`config.mk`:
```
export PLATFORM = ihp-sg13g2
export DESIGN_NAME = screen_background
export DESIGN_NICKNAME = d
export VERILOG_FILES = /design/src/rtl/screen_bg_pkg.sv /design/src/rtl/rgb332_scale.sv /design/src/rtl/screen_background.sv
export SDC_FILE = /design/constraint.sdc
export NUM_CORES = 1
export LEC_CHECK = 0
export BUFFER_PORTS_ARGS = -buffer_cell sg13g2_buf_2
export CAP_MARGIN = 10
export CELL_PAD_IN_SITES_DETAIL_PLACEMENT = 0
export CELL_PAD_IN_SITES_GLOBAL_PLACEMENT = 1
export CORE_AREA = 17 17 80 83
export DETAILED_ROUTE_END_ITERATION = 10
export DIE_AREA = 0 0 97 100
export PLACE_DENSITY = 0.51
export SETUP_SLACK_MARGIN = 0.1
export SLEW_MARGIN = 30
export SYNTH_ARGS = -nofsm -noshare
export SYNTH_HDL_FRONTEND = slang
export SYNTH_HIERARCHICAL = 1
export SYNTH_SLANG_ARGS = --single-unit
```
`constraint.sdc`:
```
create_clock -name clk -period 0.9 [get_ports clk]
set_input_delay 0.135 -clock clk [delete_from_list [all_inputs] [get_ports clk]]
set_output_delay 0.135 -clock clk [all_outputs]
set_load 0.02 [all_outputs]
```
`src/rtl/screen_bg_pkg.sv`:
```
// Shared types and constants for the VGA background generator.
package screen_bg_pkg;

  typedef enum logic [1:0] {
    SOLID    = 2'd0,
    FRAME    = 2'd1,
    GRADIENT = 2'd2,
    FADE     = 2'd3
  } bg_mode_t;

  typedef enum logic [1:0] {
    IDLE   = 2'd0,
    FADING = 2'd1,
    HOLD   = 2'd2
  } fade_state_t;

  localparam logic [7:0] BLACK   = 8'h00;
  localparam logic [7:0] WHITE   = 8'hFF;
  localparam int         LEVEL_W = 3;

endpackage

```
`src/rtl/rgb332_scale.sv`:
```
// Combinational RGB332 brightness scaler: each channel becomes (ch*bright)>>3,
// with bright in 1..8 so bright=8 reproduces the input colour.
module rgb332_scale (
  input  logic [7:0] color_i,
  input  logic [3:0] bright_i,
  output logic [7:0] color_o
);

  logic [6:0] r_p, g_p;
  logic [5:0] b_p;
  logic [2:0] r_s, g_s;
  logic [1:0] b_s;

  assign r_p = {4'b0, color_i[7:5]} * {3'b0, bright_i};
  assign g_p = {4'b0, color_i[4:2]} * {3'b0, bright_i};
  assign b_p = {4'b0, color_i[1:0]} * {2'b0, bright_i};

  // Products never exceed the channel range times 8, so dropping the top bit is lossless.
  assign r_s = 3'(r_p >> 3);
  assign g_s = 3'(g_p >> 3);
  assign b_s = 2'(b_p >> 3);

  assign color_o = {r_s, g_s, b_s};

endmodule

```
`src/rtl/screen_background.sv`:
```
// Full-screen background layer (solid / frame / gradient / fade), registered RGB332 out.
// Fade FSM and FADE mode exist only when BG_FADE_EN is defined; otherwise mode 3 acts as SOLID.
module screen_background
  import screen_bg_pkg::*;
#(
  parameter int unsigned X_SIZE           = 640,
  parameter int unsigned Y_SIZE           = 480,
  parameter int unsigned BORDER_W         = 10,
  parameter logic [7:0]  BASE_COLOR       = 8'h02,
  parameter logic [7:0]  BORDER_COLOR     = 8'hFF,
  parameter int unsigned FADE_STEP_FRAMES = 4
) (
  input  logic        clk,
  input  logic        resetN,
  input  logic [10:0] pixelX,
  input  logic [10:0] pixelY,
  input  logic        startOfFrame,
  input  logic [1:0]  mode,
  input  logic        fadeTrigger,
  output logic [7:0]  BG_RGB,
  output logic        fadeDone
);

  bg_mode_t   mode_e;
  logic       in_range, border;
  logic [2:0] band;
  logic [7:0] rgb_d, rgb_q;
  logic [7:0] fade_rgb;

  assign mode_e   = bg_mode_t'(mode);
  assign in_range = (pixelX < 11'(X_SIZE)) && (pixelY < 11'(Y_SIZE));
  assign border   = (pixelX < 11'(BORDER_W)) || (pixelX >= 11'(X_SIZE - BORDER_W)) ||
                    (pixelY < 11'(BORDER_W)) || (pixelY >= 11'(Y_SIZE - BORDER_W));
  assign band     = (|pixelY[10:9]) ? 3'd7 : pixelY[8:6];

`ifdef BG_FADE_EN
  localparam int CNT_W = (FADE_STEP_FRAMES > 1) ? $clog2(FADE_STEP_FRAMES) : 1;

  fade_state_t        state_q, state_d;
  logic [LEVEL_W-1:0] level_q, level_d;
  logic [CNT_W-1:0]   cnt_q, cnt_d;
  logic               done_q;

  // A trigger in any state restarts from black; it outranks a same-cycle frame pulse.
  always_comb begin
    state_d = state_q;
    level_d = level_q;
    cnt_d   = cnt_q;
    case (state_q)
      IDLE: if (fadeTrigger) begin
        state_d = FADING;
        level_d = '0;
        cnt_d   = '0;
      end
      FADING: if (fadeTrigger) begin
        level_d = '0;
        cnt_d   = '0;
      end else if (startOfFrame) begin
        if (cnt_q == CNT_W'(FADE_STEP_FRAMES - 1)) begin
          cnt_d   = '0;
          level_d = level_q + 1'b1;
          if (level_q == LEVEL_W'(6)) state_d = HOLD;
        end else begin
          cnt_d = cnt_q + 1'b1;
        end
      end
      HOLD: if (fadeTrigger) begin
        state_d = FADING;
        level_d = '0;
        cnt_d   = '0;
      end
      default: begin
        state_d = IDLE;
        level_d = '0;
        cnt_d   = '0;
      end
    endcase
  end

  always_ff @(posedge clk or negedge resetN) begin
    if (!resetN) begin
      state_q <= IDLE;
      level_q <= '0;
      cnt_q   <= '0;
      done_q  <= 1'b0;
    end else begin
      state_q <= state_d;
      level_q <= level_d;
      cnt_q   <= cnt_d;
      done_q  <= (state_d == HOLD);
    end
  end

  rgb332_scale u_scale (
    .color_i  (BASE_COLOR),
    .bright_i ({1'b0, level_q} + 4'd1),
    .color_o  (fade_rgb)
  );

  assign fadeDone = done_q;
`else
  logic unused_fade_inputs;
  assign unused_fade_inputs = ^{startOfFrame, fadeTrigger};
  assign fade_rgb = BASE_COLOR;
  assign fadeDone = 1'b0;
`endif

  always_comb begin
    rgb_d = BLACK;
    if (in_range) begin
      case (mode_e)
        SOLID:    rgb_d = BASE_COLOR;
        FRAME:    rgb_d = border ? BORDER_COLOR : BASE_COLOR;
        GRADIENT: rgb_d = {band, 3'b000, BASE_COLOR[1:0]};
        FADE:     rgb_d = fade_rgb;
        default:  rgb_d = BASE_COLOR;
      endcase
    end
  end

  always_ff @(posedge clk or negedge resetN) begin
    if (!resetN) rgb_q <= BLACK;
    else         rgb_q <= rgb_d;
  end

  assign BG_RGB = rgb_q;

endmodule

```
`ihp-sg13g2_excerpts/config.mk`:
```
# Excerpt of ihp-sg13g2/config.mk
# The design's config.mk overrides what is set with ?=.
export DONT_USE_CELLS += \
sg13g2_lgcp_1 \
sg13g2_sighold \
sg13g2_slgcp_1 \
sg13g2_dfrbp_2
export MIN_ROUTING_LAYER    ?= Metal2
export MAX_ROUTING_LAYER    ?= Metal5
```
`ihp-sg13g2_excerpts/tech.lef`:
```
# Excerpt of ihp-sg13g2/lef/sg13g2_tech.lef
LAYER Metal1
  TYPE ROUTING ;
  DIRECTION HORIZONTAL ;
  PITCH 0.42 ;
  WIDTH 0.16 ;
END Metal1
LAYER Metal2
  TYPE ROUTING ;
  DIRECTION VERTICAL ;
  PITCH 0.48 ;
  WIDTH 0.20 ;
END Metal2
LAYER Metal3
  TYPE ROUTING ;
  DIRECTION HORIZONTAL ;
  PITCH 0.42 ;
  WIDTH 0.20 ;
END Metal3
LAYER Metal4
  TYPE ROUTING ;
  DIRECTION VERTICAL ;
  PITCH 0.48 ;
  WIDTH 0.20 ;
END Metal4
LAYER Metal5
  TYPE ROUTING ;
  DIRECTION HORIZONTAL ;
  PITCH 0.42 ;
  WIDTH 0.20 ;
END Metal5
# Excerpt of ihp-sg13g2/lef/sg13g2_stdcell.lef
SITE CoreSite
  CLASS CORE ;
  SIZE 0.48 BY 3.78 ;
END CoreSite
```
`ihp-sg13g2_excerpts/setRC.tcl`:
```
# Excerpt of ihp-sg13g2/setRC.tcl
# kohm/um and pF/um, for estimates until the routed wires are extracted.
set_layer_rc -layer Metal2 -resistance 2.53519E-03 -capacitance 1.69121E-04
set_layer_rc -layer Metal3 -resistance 1.54329E-03 -capacitance 1.82832E-04
set_layer_rc -layer Metal4 -resistance 6.31424E-04 -capacitance 1.66454E-04
set_layer_rc -layer Metal5 -resistance 6.84051E-04 -capacitance 8.57431E-05
set_wire_rc -signal -resistance 2.07259E-03 -capacitance 1.73072E-04
set_wire_rc -clock -resistance 2.48603E-03 -capacitance 1.44812E-04
```
`ihp-sg13g2_excerpts/cells.lib`:
```
/* An excerpt, not the whole library; the values are those that the flow read. Cells: for some kinds
   of gate, the type with the most total area after synthesis of run 1. Some cells of the worst
   setup path after layout of run 1 are included. Some of that path's arcs have their delay table,
   with only the index points near the path's slews and loads. Where several tables fit an arc's
   edges, the slowest sets its delay; tables that set no delay on this path are left out. Further
   tables are examples, with their first few index points only. Everything else is left out. */
/* ihp-sg13g2/lib/sg13g2_stdcell_typ_1p20V_25C.lib */
library (sg13g2_stdcell_typ_1p20V_25C) {
  delay_model : table_lookup;
  capacitive_load_unit (1,pf);
  leakage_power_unit : "1pW";
  time_unit : "1ns";
  voltage_unit : "1V";
  input_threshold_pct_fall : 50;
  input_threshold_pct_rise : 50;
  nom_temperature : 25;
  nom_voltage : 1.2;
  output_threshold_pct_fall : 50;
  output_threshold_pct_rise : 50;
  slew_lower_threshold_pct_fall : 20;
  slew_lower_threshold_pct_rise : 20;
  slew_upper_threshold_pct_fall : 80;
  slew_upper_threshold_pct_rise : 80;
  operating_conditions (sg13g2_stdcell_typ_1p20V_25C) {
    process : 1;
    temperature : 25;
    voltage : 1.2;
  }
  lu_table_template (TIMING_DELAY_7x7ds1) {
    variable_1 : input_net_transition;
    variable_2 : total_output_net_capacitance;
  }
  power_lut_template (passive_POWER_7x1ds1) {
    variable_1 : input_transition_time;
  }
  cell (sg13g2_a21oi_1) {
    area : 9.072;
    pin (Y) {
      direction : "output";
      function : "!((A1*A2)+B1)";
      timing () {
        related_pin : "B1";
        timing_sense : negative_unate;
        timing_type : combinational;
        when : "(A1 * !A2)";
        cell_rise (TIMING_DELAY_7x7ds1) {
          index_1 ("0.0966, 0.174, 0.3294");
          index_2 ("0.001, 0.0234");
          values ( \
            "0.0714742, 0.213119", \
            "0.0880628, 0.246723", \
            "0.110441, 0.306734" \
          );
        }
      }
    }
    pin (A1) {
      direction : "input";
      capacitance : 0.00301392;
    }
    pin (A2) {
      direction : "input";
      capacitance : 0.00304949;
    }
    pin (B1) {
      direction : "input";
      capacitance : 0.00287829;
    }
  }
  cell (sg13g2_buf_2) {
    area : 9.072;
    pin (X) {
      direction : "output";
      function : "A";
      timing () {
        related_pin : "A";
        timing_sense : positive_unate;
        timing_type : combinational;
        cell_fall (TIMING_DELAY_7x7ds1) {
          index_1 ("0.0186, 0.0966");
          index_2 ("0.001, 0.0468");
          values ( \
            "0.0610477, 0.122568", \
            "0.0973287, 0.160149" \
          );
        }
      }
    }
    pin (A) {
      direction : "input";
      capacitance : 0.00261926;
    }
  }
  cell (sg13g2_dfrbpq_1) {
    area : 48.9888;
    cell_leakage_power : 510.516;
    pin (Q) {
      direction : "output";
      function : "IQ";
    }
    pin (CLK) {
      direction : "input";
      capacitance : 0.00276968;
      internal_power () {
        rise_power (passive_POWER_7x1ds1) {
          index_1 ("0.0186, 0.0966, 0.174");
          values ( \
            "0.0110468, 0.0106605, 0.0106869" \
          );
        }
      }
    }
    pin (D) {
      direction : "input";
      capacitance : 0.00141962;
    }
    pin (RESET_B) {
      direction : "input";
      capacitance : 0.00508666;
    }
    ff (IQ,IQN) {
      clear : "RESET_B'";
      clocked_on : "CLK";
      next_state : "D";
    }
  }
  cell (sg13g2_nand3_1) {
    area : 9.072;
    pin (Y) {
      direction : "output";
      function : "!(A*B*C)";
      timing () {
        related_pin : "B";
        timing_sense : negative_unate;
        timing_type : combinational;
        cell_fall (TIMING_DELAY_7x7ds1) {
          index_1 ("0.0186, 0.0966, 0.174");
          index_2 ("0.001, 0.0234");
          values ( \
            "0.0533148, 0.188643", \
            "0.0793009, 0.223065", \
            "0.0964369, 0.254611" \
          );
        }
      }
    }
    pin (A) {
      direction : "input";
      capacitance : 0.00287977;
    }
    pin (B) {
      direction : "input";
      capacitance : 0.00300949;
    }
    pin (C) {
      direction : "input";
      capacitance : 0.00297917;
    }
  }
  cell (sg13g2_nor2_1) {
    area : 7.2576;
    pin (Y) {
      direction : "output";
      function : "!(A+B)";
      timing () {
        related_pin : "B";
        timing_sense : negative_unate;
        timing_type : combinational;
        cell_rise (TIMING_DELAY_7x7ds1) {
          index_1 ("0.0186, 0.0966");
          index_2 ("0.001, 0.0234, 0.039");
          values ( \
            "0.0354437, 0.167884, 0.257977", \
            "0.0583183, 0.203188, 0.293381" \
          );
        }
      }
    }
    pin (A) {
      direction : "input";
      capacitance : 0.00304068;
    }
    pin (B) {
      direction : "input";
      capacitance : 0.00291906;
    }
  }
  cell (sg13g2_nor4_2) {
    area : 21.7728;
    cell_leakage_power : 199.535;
    pin (Y) {
      direction : "output";
      function : "!(A+B+C+D)";
    }
    pin (A) {
      direction : "input";
      capacitance : 0.00575888;
    }
    pin (B) {
      direction : "input";
      capacitance : 0.00571716;
    }
    pin (C) {
      direction : "input";
      capacitance : 0.00567206;
    }
    pin (D) {
      direction : "input";
      capacitance : 0.00553397;
    }
  }
  cell (sg13g2_o21ai_1) {
    area : 9.072;
    cell_leakage_power : 126.64;
    pin (Y) {
      direction : "output";
      function : "!((A1+A2)*B1)";
    }
    pin (A1) {
      direction : "input";
      capacitance : 0.00337155;
    }
    pin (A2) {
      direction : "input";
      capacitance : 0.0033406;
    }
    pin (B1) {
      direction : "input";
      capacitance : 0.00320963;
    }
  }
  cell (sg13g2_or2_2) {
    area : 10.8864;
    pin (X) {
      direction : "output";
      function : "(A+B)";
      timing () {
        related_pin : "A";
        timing_sense : positive_unate;
        timing_type : combinational;
        cell_fall (TIMING_DELAY_7x7ds1) {
          index_1 ("0.0186, 0.0966");
          index_2 ("0.001, 0.0468");
          values ( \
            "0.120569, 0.199018", \
            "0.151225, 0.230196" \
          );
        }
      }
    }
    pin (A) {
      direction : "input";
      capacitance : 0.00245609;
    }
    pin (B) {
      direction : "input";
      capacitance : 0.00228363;
    }
  }
}
```
== Use of the excerpt's cells after synthesis of run 1 ==
Cells by type
  dfrbpq_1: count 5, area of all instances 244.9 sq um
  nor4_2: count 3, area of all instances 65.3 sq um
  o21ai_1: count 6, area of all instances 54.4 sq um
  a21oi_1: count 4, area of all instances 36.3 sq um
  nand3_1: count 2, area of all instances 18.1 sq um
  nor2_1: count 2, area of all instances 14.5 sq um
  or2_2: count 1, area of all instances 10.9 sq um
  types not in the excerpt (12): count 17, area of all instances 168.7 sq um
  all cells: count 40, area of all instances 613.2 sq um

== Slew, load and delay along the final worst setup path of run 1 ==
Extracted parasitics: loads include the wires, and delays are computed at the effective capacitance, not at the whole load.
Start of the path
  path type: input -> register
  input arrival: 0.1350 ns
Arc by arc
  buf_2: arc A to X, edges fall to fall, input wire delay 0.0000 ns, input transition 0.0001 ns, fanout 2, output load 0.0102 pF, cell delay 0.0647 ns
  or2_2: arc A to X, edges fall to fall, input wire delay 0.0001 ns, input transition 0.0275 ns, fanout 3, output load 0.0151 pF, cell delay 0.1482 ns
  buf_1: arc A to X, edges fall to fall, input wire delay 0.0001 ns, input transition 0.0492 ns, fanout 1, output load 0.0037 pF, cell delay 0.0722 ns
  nor2_1: arc B to Y, edges fall to rise, input wire delay 0.0000 ns, input transition 0.0224 ns, fanout 1, output load 0.0042 pF, cell delay 0.0554 ns
  nand3_1: arc B to Y, edges rise to fall, input wire delay 0.0000 ns, input transition 0.0518 ns, fanout 5, output load 0.0210 pF, cell delay 0.1880 ns
  a21oi_1: arc B1 to Y, edges fall to rise, input wire delay 0.0002 ns, input transition 0.1940 ns, fanout 1, output load 0.0040 pF, cell delay 0.1132 ns
End of the path
  data arrival time: 0.7773 ns
  data required time: 0.9069 ns
  path slack: 0.1296 ns

==> impl_metrics.env, run 1 <==
export IMPL_floorplan_core_area_um2=3774
export IMPL_fin_ws_ns=0.1296
export IMPL_place_detailed_instances=73
export IMPL_synthesis_nets=68
export IMPL_period_needed_ns=0.7704
export IMPL_wl_metal4_um=0
export IMPL_syn_inst=40
export IMPL_total_leakage_power_nw=175.0
export IMPL_ys_seq_elements=5
export IMPL_cts_buffer_depth=2
export IMPL_wire_per_inst_um=23.25
export IMPL_synth_cell_area_um2=613.3
export IMPL_preCtsSetupSlack_ns=-0.01700
export IMPL_kind_of_critical_path="primary input to flop"
export IMPL_taps=0
export IMPL_root_driver="sg13g2_buf_2"
export IMPL_die_area_um2=9700
export IMPL_synthDominantAreaCellType="sg13g2_dfrbpq_1"
export IMPL_remaining_drc_errors=0
export IMPL_largest_register_ff_count=5
export IMPL_cp_required_ns=0.91
export IMPL_num_io_pins=37
export IMPL_status="complete, no violations"
export IMPL_synthToLayoutAreaGrowth_pct=67.75
export IMPL_yosys_warnings=3
export IMPL_totalWireLength_um=1790
export IMPL_grt_overflow_total=0
export IMPL_detailedRoute_firstIterationViolations=18
export IMPL_port_buffers=31
export IMPL_setup_viol_count_final=0
export IMPL_max_slew_margin_rel_pct=92.11
export IMPL_clkSlewWorstSetupHoldPaths_ns=0.03
export IMPL_global_route_wire_length_before_repair_um=2527
export IMPL_num_rows=16
export IMPL_metal2Wirelength_um=1171
export IMPL_finalNonFillerCells=77
export IMPL_max_cap_violations=0
export IMPL_die_height_um=100
export IMPL_dp_hpwl_um=1598
export IMPL_cts_repair_timing_setup_buffer_count=0
export IMPL_h_tree_levels=1
export IMPL_first_global_vias=385
export IMPL_ant_nets=0
export IMPL_mostFrequentLayoutCell="sg13g2_buf_2"
export IMPL_wl_metal3_um=618
export IMPL_critical_path_peak_fanout=5
export IMPL_ys_types=19
export IMPL_avgSynthCellArea_um2=15.33
export IMPL_grt_setup_unrepaired="true"
export IMPL_globalplace_congestion=0.4699
export IMPL_finish_net_count=106
export IMPL_cp_end_kind="flop"
export IMPL_hold_viol=0
export IMPL_mostFrequentLayoutCells="30 x sg13g2_buf_2, 6 x sg13g2_o21ai_1, 6 x sg13g2_buf_1"
export IMPL_fin_worst_hold_slack_ns=0.1989
export IMPL_critical_path_startpoint_type="primary input"
export IMPL_path_category_of_the_worst_min_delay_check="primary input to async pin"
export IMPL_maxUsedRoutingLayer="Metal3"
export IMPL_seq_area_frac_synth_pct=39.94
export IMPL_global_route_usage_total_pct=2.530
export IMPL_yosys_top_cells_area="sg13g2_dfrbpq_1 40%, sg13g2_nor4_2 11%, sg13g2_o21ai_1 8.9%"
export IMPL_cts_tree="done"
export IMPL_fmaxAchievable_mhz=1298
export IMPL_drt_pre_antenna_iters=2
export IMPL_fanout_violations=0
export IMPL_pd_cells_nw_per_um2=506.5
export IMPL_synthDominantCellAreaShare_pct=39.94
export IMPL_worst_slew_pin_slew_ns=0.1978
export IMPL_num_antenna_cells=0
export IMPL_antenna_found_initial=0
export IMPL_grt_start_max_net_pins=6
export IMPL_die_width_um=97
export IMPL_vdd_drop_max_mv=0.8929
export IMPL_setup_tns_final_ns=0
export IMPL_cts_num_sinks=5
export IMPL_vias=364
export IMPL_number_of_cts_inserted_buffers=3
export IMPL_initial_core_util_pct=16.25
export IMPL_detail_route_vias_per_cell=4.727
export IMPL_cp_data_arrival_time_ns=0.78
export IMPL_final_layout_size_suffix_gt1_share_pct=51.95
export IMPL_finalMaxSlewViolations=0
export IMPL_period_share_pct=85.60
==> layout make-up <==
| type | instances | area, µm² |
|---|---|---|
| Timing Repair Buffer | 37 | 404.6 |
| Tie cell | 1 | 7.258 |
| Fill cell | 275 | 2745 |
| Clock buffer | 3 | 27.22 |
| Multi-Input combinational cell | 29 | 333.8 |
| Clock inverter | 1 | 5.443 |
| Inverter | 1 | 5.443 |
| Sequential cell | 5 | 244.9 |
==> kinds of logic (layout without fill, tap and decap cells) <==
logic type | count (synthesis) | in the layout | share of synthesized area [%]
DFF | 5 | 5 | 39.94
other | 1 | 1 | 1.184
buffers and inverters | 5 | 42 | 5.622
AOI/OAI and AO/OA | 13 | 13 | 20.71
and+or+nand+nor | 16 | 16 | 32.55
==> through the flow <==
step           area (µm²)  power [mW]  util [%]
2_1_floorplan       613.3      0.3306         -
5_1_grt              1029      0.5404     27.26
3_3_place_gp        909.0      0.3854     24.09
3_5_place_dp        909.0      0.3864     24.09
6_report             1029      0.5211     27.26
4_1_cts             941.7      0.5071     24.95
==> per-layer routing <==
| metal | GRT usage [%] | vias to the layer above |
|---|---|---|
| Metal5 | 0 | - |
| Metal4 | 0 | 0 |
| Metal3 | 2.924 | 0 |
| Metal2 | 7.991 | 144 |
| Metal1 | - | 220 |
==> worst max-delay path, cell delays in order <==
cell	delay, ns
sg13g2_buf_2	0.06
sg13g2_or2_2	0.15
sg13g2_buf_1	0.07
sg13g2_nor2_1	0.06
sg13g2_nand3_1	0.19
sg13g2_a21oi_1	0.11
==> timing repair <==
action	CTS	global route
gates resized for setup	0	6
hold buffers	0	0
setup endpoints to repair	0	4
==> power breakdown <==
group | total [mW] | internal [mW] | switching [mW]
Combinational | 0.0951 | 0.0574 | 0.0376
Sequential | 0.304 | 0.304 | 0.000373
Clock | 0.122 | 0.0685 | 0.0530
Total | 0.521 | 0.430 | 0.0910
==> worst paths after layout <==
path	cells past startpoint	slack (ns)	start	to
max in group asynchronous	1	0.68	resetN	BG_RGB[4]
min	1	0.20	resetN	BG_RGB[1]
max	6	0.13	pixelY[10]	BG_RGB[7]
min in group clk	4	0.23	mode[0]	BG_RGB[5]
==> Yosys cell counts <==
library cell and instances:
sg13g2_o21ai_1 6, sg13g2_dfrbpq_1 5, sg13g2_a21oi_1 4, sg13g2_buf_1 4, sg13g2_nor4_2 3, sg13g2_a21o_1 2
sg13g2_nand3_1 2, sg13g2_nor2_1 2, sg13g2_nor2b_1 2, sg13g2_a22oi_1 1, sg13g2_and3_1 1, sg13g2_and4_1 1
sg13g2_inv_1 1, sg13g2_nand2b_1 1, sg13g2_nand4_1 1, sg13g2_nor3_1 1, sg13g2_nor3_2 1, sg13g2_or2_2 1
sg13g2_tielo 1
Power figures use the tool's default switching activity.
==> inputs of run 2 (changes only) <==
==> constraint.sdc (replaced) <==
create_clock -name clk -period 0.8 [get_ports clk]
set_input_delay 0.12 -clock clk [delete_from_list [all_inputs] [get_ports clk]]
set_output_delay 0.12 -clock clk [all_outputs]
set_load 0.02 [all_outputs]
==> run 2 against run 1 <==
Sequential share of layout area is 0.61 points lower. Non-clock buffer count is 2 higher. Final area is 2.6% higher. Critical path type unchanged. Highest routed layer is now Metal4.
==> impl_metrics.env, run 2 (synthesized netlist as in run 1, its figures left out) <==
export IMPL_critical_path_s_largest_stage_delay_ns=0.15
export IMPL_antenna_found_initial=0
export IMPL_kind_of_critical_path="primary input to flop"
export IMPL_master_of_the_slowest_instance_on_the_critical_path="sg13g2_o21ai_1"
export IMPL_cp_required_ns=0.82
export IMPL_final_util_pct=27.98
export IMPL_critical_path_peak_fanout=4
export IMPL_initial_core_util_pct=16.25
export IMPL_grt_overflow_total=0
export IMPL_die_width_um=97
export IMPL_largest_register_ff_count=5
export IMPL_cts_num_sinks=5
export IMPL_place_detailed_instances=74
export IMPL_finalMaxSlewViolations=0
export IMPL_period_share_pct=92.29
export IMPL_clkSlewWorstSetupHoldPaths_ns=0.03
export IMPL_status="complete, no violations"
export IMPL_wire_per_inst_um=22.35
export IMPL_remaining_drc_errors=0
export IMPL_detail_route_vias_per_cell=4.646
export IMPL_mostFrequentLayoutCells="31 x sg13g2_buf_2, 6 x sg13g2_o21ai_1, 6 x sg13g2_buf_1"
export IMPL_pd_cells_nw_per_um2=556.8
export IMPL_detailedRoute_firstIterationViolations=21
export IMPL_cp_data_arrival_time_ns=0.75
export IMPL_max_cap_violations=0
export IMPL_stdcell_area_um2=1056
export IMPL_finalNonFillerCells=79
export IMPL_cts_buffer_depth=2
export IMPL_h_tree_levels=1
export IMPL_cp_end_kind="flop"
export IMPL_max_slew_margin_rel_pct=92.40
export IMPL_globalplace_congestion=0.4687
export IMPL_fmaxAchievable_mhz=1354
export IMPL_totalWireLength_um=1766
export IMPL_vias=367
export IMPL_floorplan_core_area_um2=3774
export IMPL_grt_setup_unrepaired="true"
export IMPL_synthToLayoutAreaGrowth_pct=72.19
export IMPL_setup_tns_final_ns=0
export IMPL_mostFrequentLayoutCell="sg13g2_buf_2"
export IMPL_global_route_usage_total_pct=2.730
export IMPL_critPathMostFrequentCell="sg13g2_nor4_2"
export IMPL_critical_path_startpoint_type="primary input"
export IMPL_worst_slew_pin_slew_ns=0.1905
export IMPL_fanout_violations=0
export IMPL_cts_tree="done"
export IMPL_critical_path_cell_chain="buf_8, nor4_2, a22oi_1, nor4_2, o21ai_1, a21oi_1"
export IMPL_dp_hpwl_um=1566
export IMPL_num_antenna_cells=0
export IMPL_first_global_vias=425
export IMPL_global_route_wire_length_before_repair_um=2772
export IMPL_finish_net_count=108
export IMPL_filler_cell_count=278
export IMPL_number_of_cts_inserted_buffers=3
export IMPL_die_height_um=100
export IMPL_total_leakage_power_nw=173.2
export IMPL_ant_nets=0
export IMPL_setup_viol_count_final=0
export IMPL_port_buffers=31
export IMPL_place_area_um2=916.3
export IMPL_drt_pre_antenna_iters=3
export IMPL_period_needed_ns=0.7383
export IMPL_path_category_of_the_worst_min_delay_check="primary input to async pin"
export IMPL_num_io_pins=37
export IMPL_grt_start_max_net_pins=6
export IMPL_vdd_drop_max_mv=0.8199
export IMPL_die_area_um2=9700
export IMPL_root_driver="sg13g2_buf_2"
export IMPL_hold_viol=0
export IMPL_number_of_buffers_inserted_by_hold_repair_at_cts=0
export IMPL_taps=0
export IMPL_num_rows=16
export IMPL_final_layout_size_suffix_gt1_share_pct=54.43
==> run 2: cell types whose count changed in the layout (fill, tap and decap cells not counted), sizes merged <==
| cell | before | now |
|---|---|---|
| buf | 40 | 42 |
==> run 2: final cells by class <==
type | instances | area [µm²] | area share (%)
tie | 1 | 7.258 | 0.6873
clock buffer | 3 | 27.22 | 2.577
clock inverter | 1 | 5.443 | 0.5155
timing repair buffer | 39 | 428.2 | 40.55
inverter | 1 | 5.443 | 0.5155
sequential | 5 | 244.9 | 23.20
multi-input combinational | 29 | 337.5 | 31.96
==> run 2: where the power goes <==
part	switching (mW)	internal, mW
clock	0.0576	0.0771
sequential	0.000436	0.342
combinational	0.0433	0.0674
total	0.101	0.486
==> run 2: layer usage <==
metal | share of wire, % | track usage (%) | vias up | wire length, µm
Metal1 | - | - | 225 | -
Metal2 | 66 | 8.524 | 138 | 1173
Metal3 | 33 | 3.228 | 4 | 582
Metal4 | 0.57 | 0 | 0 | 10
Metal5 | 0 | 0 | - | 0
==> run 2: worst max-delay path, delay by kind of cell <==
| kind | cells | cell delay (ns) |
|---|---|---|
| buf+inv | 1 | 0.06 |
| compound gates | 3 | 0.35 |
| simple gates | 2 | 0.23 |
==> run 2: timing repair <==
| action | CTS | global route |
|---|---|---|
| gates resized for setup | 6 | 2 |
| pin swaps | 3 | 2 |
| endpoints found under the setup margin | 4 | 5 |
| gates cloned | 0 | 0 |
| setup buffers | 1 | 0 |
==> run 2: through the flow <==
step	power [mW]	hold slack (ns)	setup slack, ns
global placement	0.4345	0.3333	-0.1026
global route	0.6170	0.1814	0.02410
finish	0.5879	0.1872	0.06166
floorplan	0.3720	0.2170	0.04503
detailed placement	0.4352	0.3338	-0.1017
CTS	0.5902	0.1889	0.06446
==> run 2: worst paths after layout <==
path	from	to	slack (ns)	cells after the start
setup / recovery	pixelX[9]	BG_RGB[6]	0.06	6
hold / removal	resetN	BG_RGB[1]	0.19	1
max in group asynchronous	resetN	BG_RGB[5]	0.59	1
min in group clk	mode[0]	BG_RGB[5]	0.22	4
==> inputs of run 3 (changes only) <==
--- a/config.mk
+++ b/config.mk
@@ -5,6 +5,7 @@
 export SDC_FILE = /design/constraint.sdc
 export NUM_CORES = 1
 export LEC_CHECK = 0
+export ABC_AREA = 1
 export BUFFER_PORTS_ARGS = -buffer_cell sg13g2_buf_2
 export CAP_MARGIN = 10
 export CELL_PAD_IN_SITES_DETAIL_PLACEMENT = 0
@@ -12,7 +13,7 @@
 export CORE_AREA = 17 17 80 83
 export DETAILED_ROUTE_END_ITERATION = 10
 export DIE_AREA = 0 0 97 100
-export PLACE_DENSITY = 0.51
+export PLACE_DENSITY = 0.58
 export SETUP_SLACK_MARGIN = 0.1
 export SLEW_MARGIN = 30
 export SYNTH_ARGS = -nofsm -noshare
==> run 3 against run 2 <==
Critical path depth rose by 2. Area after synthesis up 21%. Clock power about the same. Die area unchanged. Sequential cell count stayed put. Fmax up 14%. Utilization grew 1.7 points. Cell count rose by 27%. Via count rose by 16%. Critical endpoint unchanged. Largest power group unchanged. Highest routed layer unchanged.
==> impl_metrics.env, run 3 <==
export IMPL_yosys_warnings=3
export IMPL_synth_common_cells="21 x sg13g2_nand2_1, 8 x sg13g2_inv_1, 7 x sg13g2_nor2_1"
export IMPL_mostFrequentLayoutCell="sg13g2_buf_2"
export IMPL_period_needed_ns=0.6467
export IMPL_mostFrequentLayoutCells="30 x sg13g2_buf_2, 18 x sg13g2_nand2_1, 9 x sg13g2_inv_1"
export IMPL_critical_path_startpoint_type="primary input"
export IMPL_floorplan_core_area_um2=3774
export IMPL_die_area_um2=9700
export IMPL_finalMaxSlewViolations=0
export IMPL_final_util_pct=29.71
export IMPL_num_rows=16
export IMPL_totalPowerFinal_uw=590.3
export IMPL_synth_cell_area_um2=742.1
export IMPL_synthesis_nets=95
export IMPL_kind_of_critical_path="primary input to flop"
export IMPL_pd_cells_nw_per_um2=526.5
export IMPL_finalNonFillerCells=100
export IMPL_period_share_pct=80.83
export IMPL_avgSynthCellArea_um2=11.08
export IMPL_root_driver="sg13g2_buf_2"
export IMPL_max_slew_margin_rel_pct=95.04
export IMPL_critical_path_peak_fanout=4
export IMPL_vdd_drop_max_mv=1.295
export IMPL_wire_per_inst_um=18.59
export IMPL_cts_buffer_depth=2
export IMPL_cp_end_kind="flop"
export IMPL_ys_seq_elements=5
export IMPL_cp_data_arrival_time_ns=0.67
export IMPL_setup_tns_final_ns=0
export IMPL_path_category_of_the_worst_min_delay_check="primary input to async pin"
export IMPL_setup_viol_count_final=0
export IMPL_fin_ws_ns=0.1533
export IMPL_totalWireLength_um=1859
export IMPL_synthDominantCellAreaShare_pct=33.01
export IMPL_die_height_um=100
export IMPL_number_of_buffers_inserted_by_hold_repair_at_cts=0
export IMPL_worst_slew_pin_slew_ns=0.1245
export IMPL_die_width_um=97
export IMPL_status="complete, no violations"
export IMPL_cts_repair_resize_count=0
export IMPL_stdcell_area_um2=1121
export IMPL_number_of_cts_inserted_buffers=3
export IMPL_cts_num_sinks=5
export IMPL_grt_setup_unrepaired="false"
export IMPL_total_leakage_power_nw=168.1
export IMPL_preCtsSetupSlack_ns=-0.009751
export IMPL_h_tree_levels=1
export IMPL_hold_viol=0
export IMPL_finish_net_count=129
export IMPL_fmaxAchievable_mhz=1546
export IMPL_place_area_um2=1009
export IMPL_cts_repair_timing_setup_buffer_count=0
export IMPL_syn_inst=67
export IMPL_globalplace_congestion=0.5374
export IMPL_crit_path_start="pixelY[9]"
export IMPL_synthToLayoutAreaGrowth_pct=51.10
export IMPL_drt_pre_antenna_iters=4
export IMPL_initial_core_util_pct=19.66
export IMPL_clkSlewWorstSetupHoldPaths_ns=0.03
export IMPL_vias=426
export IMPL_num_io_pins=37
export IMPL_first_global_vias=470
export IMPL_dp_hpwl_um=1685
export IMPL_cp_required_ns=0.82
export IMPL_place_detailed_instances=96
export IMPL_yosysMostFrequentCell="sg13g2_nand2_1"
export IMPL_final_layout_size_suffix_gt1_share_pct=46.00
export IMPL_antenna_found_initial=0
export IMPL_seq_area_frac_synth_pct=33.01
export IMPL_yosys_top_cells_area="sg13g2_dfrbpq_1 33%, sg13g2_nand2_1 21%, sg13g2_nor2_1 6.8%"
export IMPL_num_antenna_cells=0
export IMPL_fin_worst_hold_slack_ns=0.1865
export IMPL_grt_overflow_total=0
export IMPL_taps=0
export IMPL_ant_nets=0
export IMPL_largest_register_ff_count=5
export IMPL_detail_route_vias_per_cell=4.260
export IMPL_global_route_wire_length_before_repair_um=2815
export IMPL_grt_start_max_net_pins=6
export IMPL_max_cap_violations=0
export IMPL_synth_ff_type="sg13g2_dfrbpq_1"
export IMPL_port_buffers=31
export IMPL_fanout_violations=0
export IMPL_global_route_usage_total_pct=2.842
export IMPL_ys_types=16
export IMPL_cts_tree="done"
export IMPL_remaining_drc_errors=0
export IMPL_detailedRoute_firstIterationViolations=10
export IMPL_synthDominantAreaCellType="sg13g2_dfrbpq_1"
==> run 3: changes by cell type after synthesis, sizes merged, moves of 3 or more <==
cell,change
nor4,-3
a21oi,-4
inv,+7
o21ai,-5
nand2b,+4
nand2,+24
nor2,+7
==> run 3: worst paths after layout <==
check,end,cells after the start
setup / recovery,BG_RGB[6],8
min in group clk,BG_RGB[1],4
hold / removal,BG_RGB[6],1
max in group asynchronous,BG_RGB[5],1
==> run 3: cells by family (layout without fill, tap and decap cells) <==
kind of cell	Yosys count	after routing	synth area share, %
AOI/OAI and AO/OA	1	1	1.222
and+or+nand+nor	48	48	55.01
buffers and inverters	12	45	9.780
DFF	5	5	33.01
other	1	1	0.9780
==> run 3: layer usage <==
| metal | routed length, µm | vias up | track usage, % |
|---|---|---|---|
| Metal4 | 10 | 0 | 0 |
| Metal5 | 0 | - | 0 |
| Metal1 | - | 267 | - |
| Metal2 | 919 | 157 | 6.766 |
| Metal3 | 928 | 2 | 4.861 |
==> run 3: power breakdown <==
group	internal, mW	switching [mW]
Sequential	0.342	0.000410
Clock	0.0771	0.0592
Combinational	0.0651	0.0463
Total	0.484	0.106
==> run 3: cell type report <==
type                    instances  area, µm²
clock buffers                   3      27.22
clock inverters                 1      5.443
fillers                       280       2653
inverters                       8      43.55
multi-input cells              49      439.1
flip-flops and latches          5      244.9
tie cells                       1      7.258
repair buffers                 33      353.8
==> run 3: worst max-delay path, cell delays in order <==
cell	delay, ns
sg13g2_buf_8	0.06
sg13g2_nor2_2	0.07
sg13g2_nand3_1	0.12
sg13g2_nor2_1	0.10
sg13g2_nor2_2	0.05
sg13g2_nand2_2	0.03
sg13g2_nand2_2	0.07
sg13g2_nand2_1	0.04
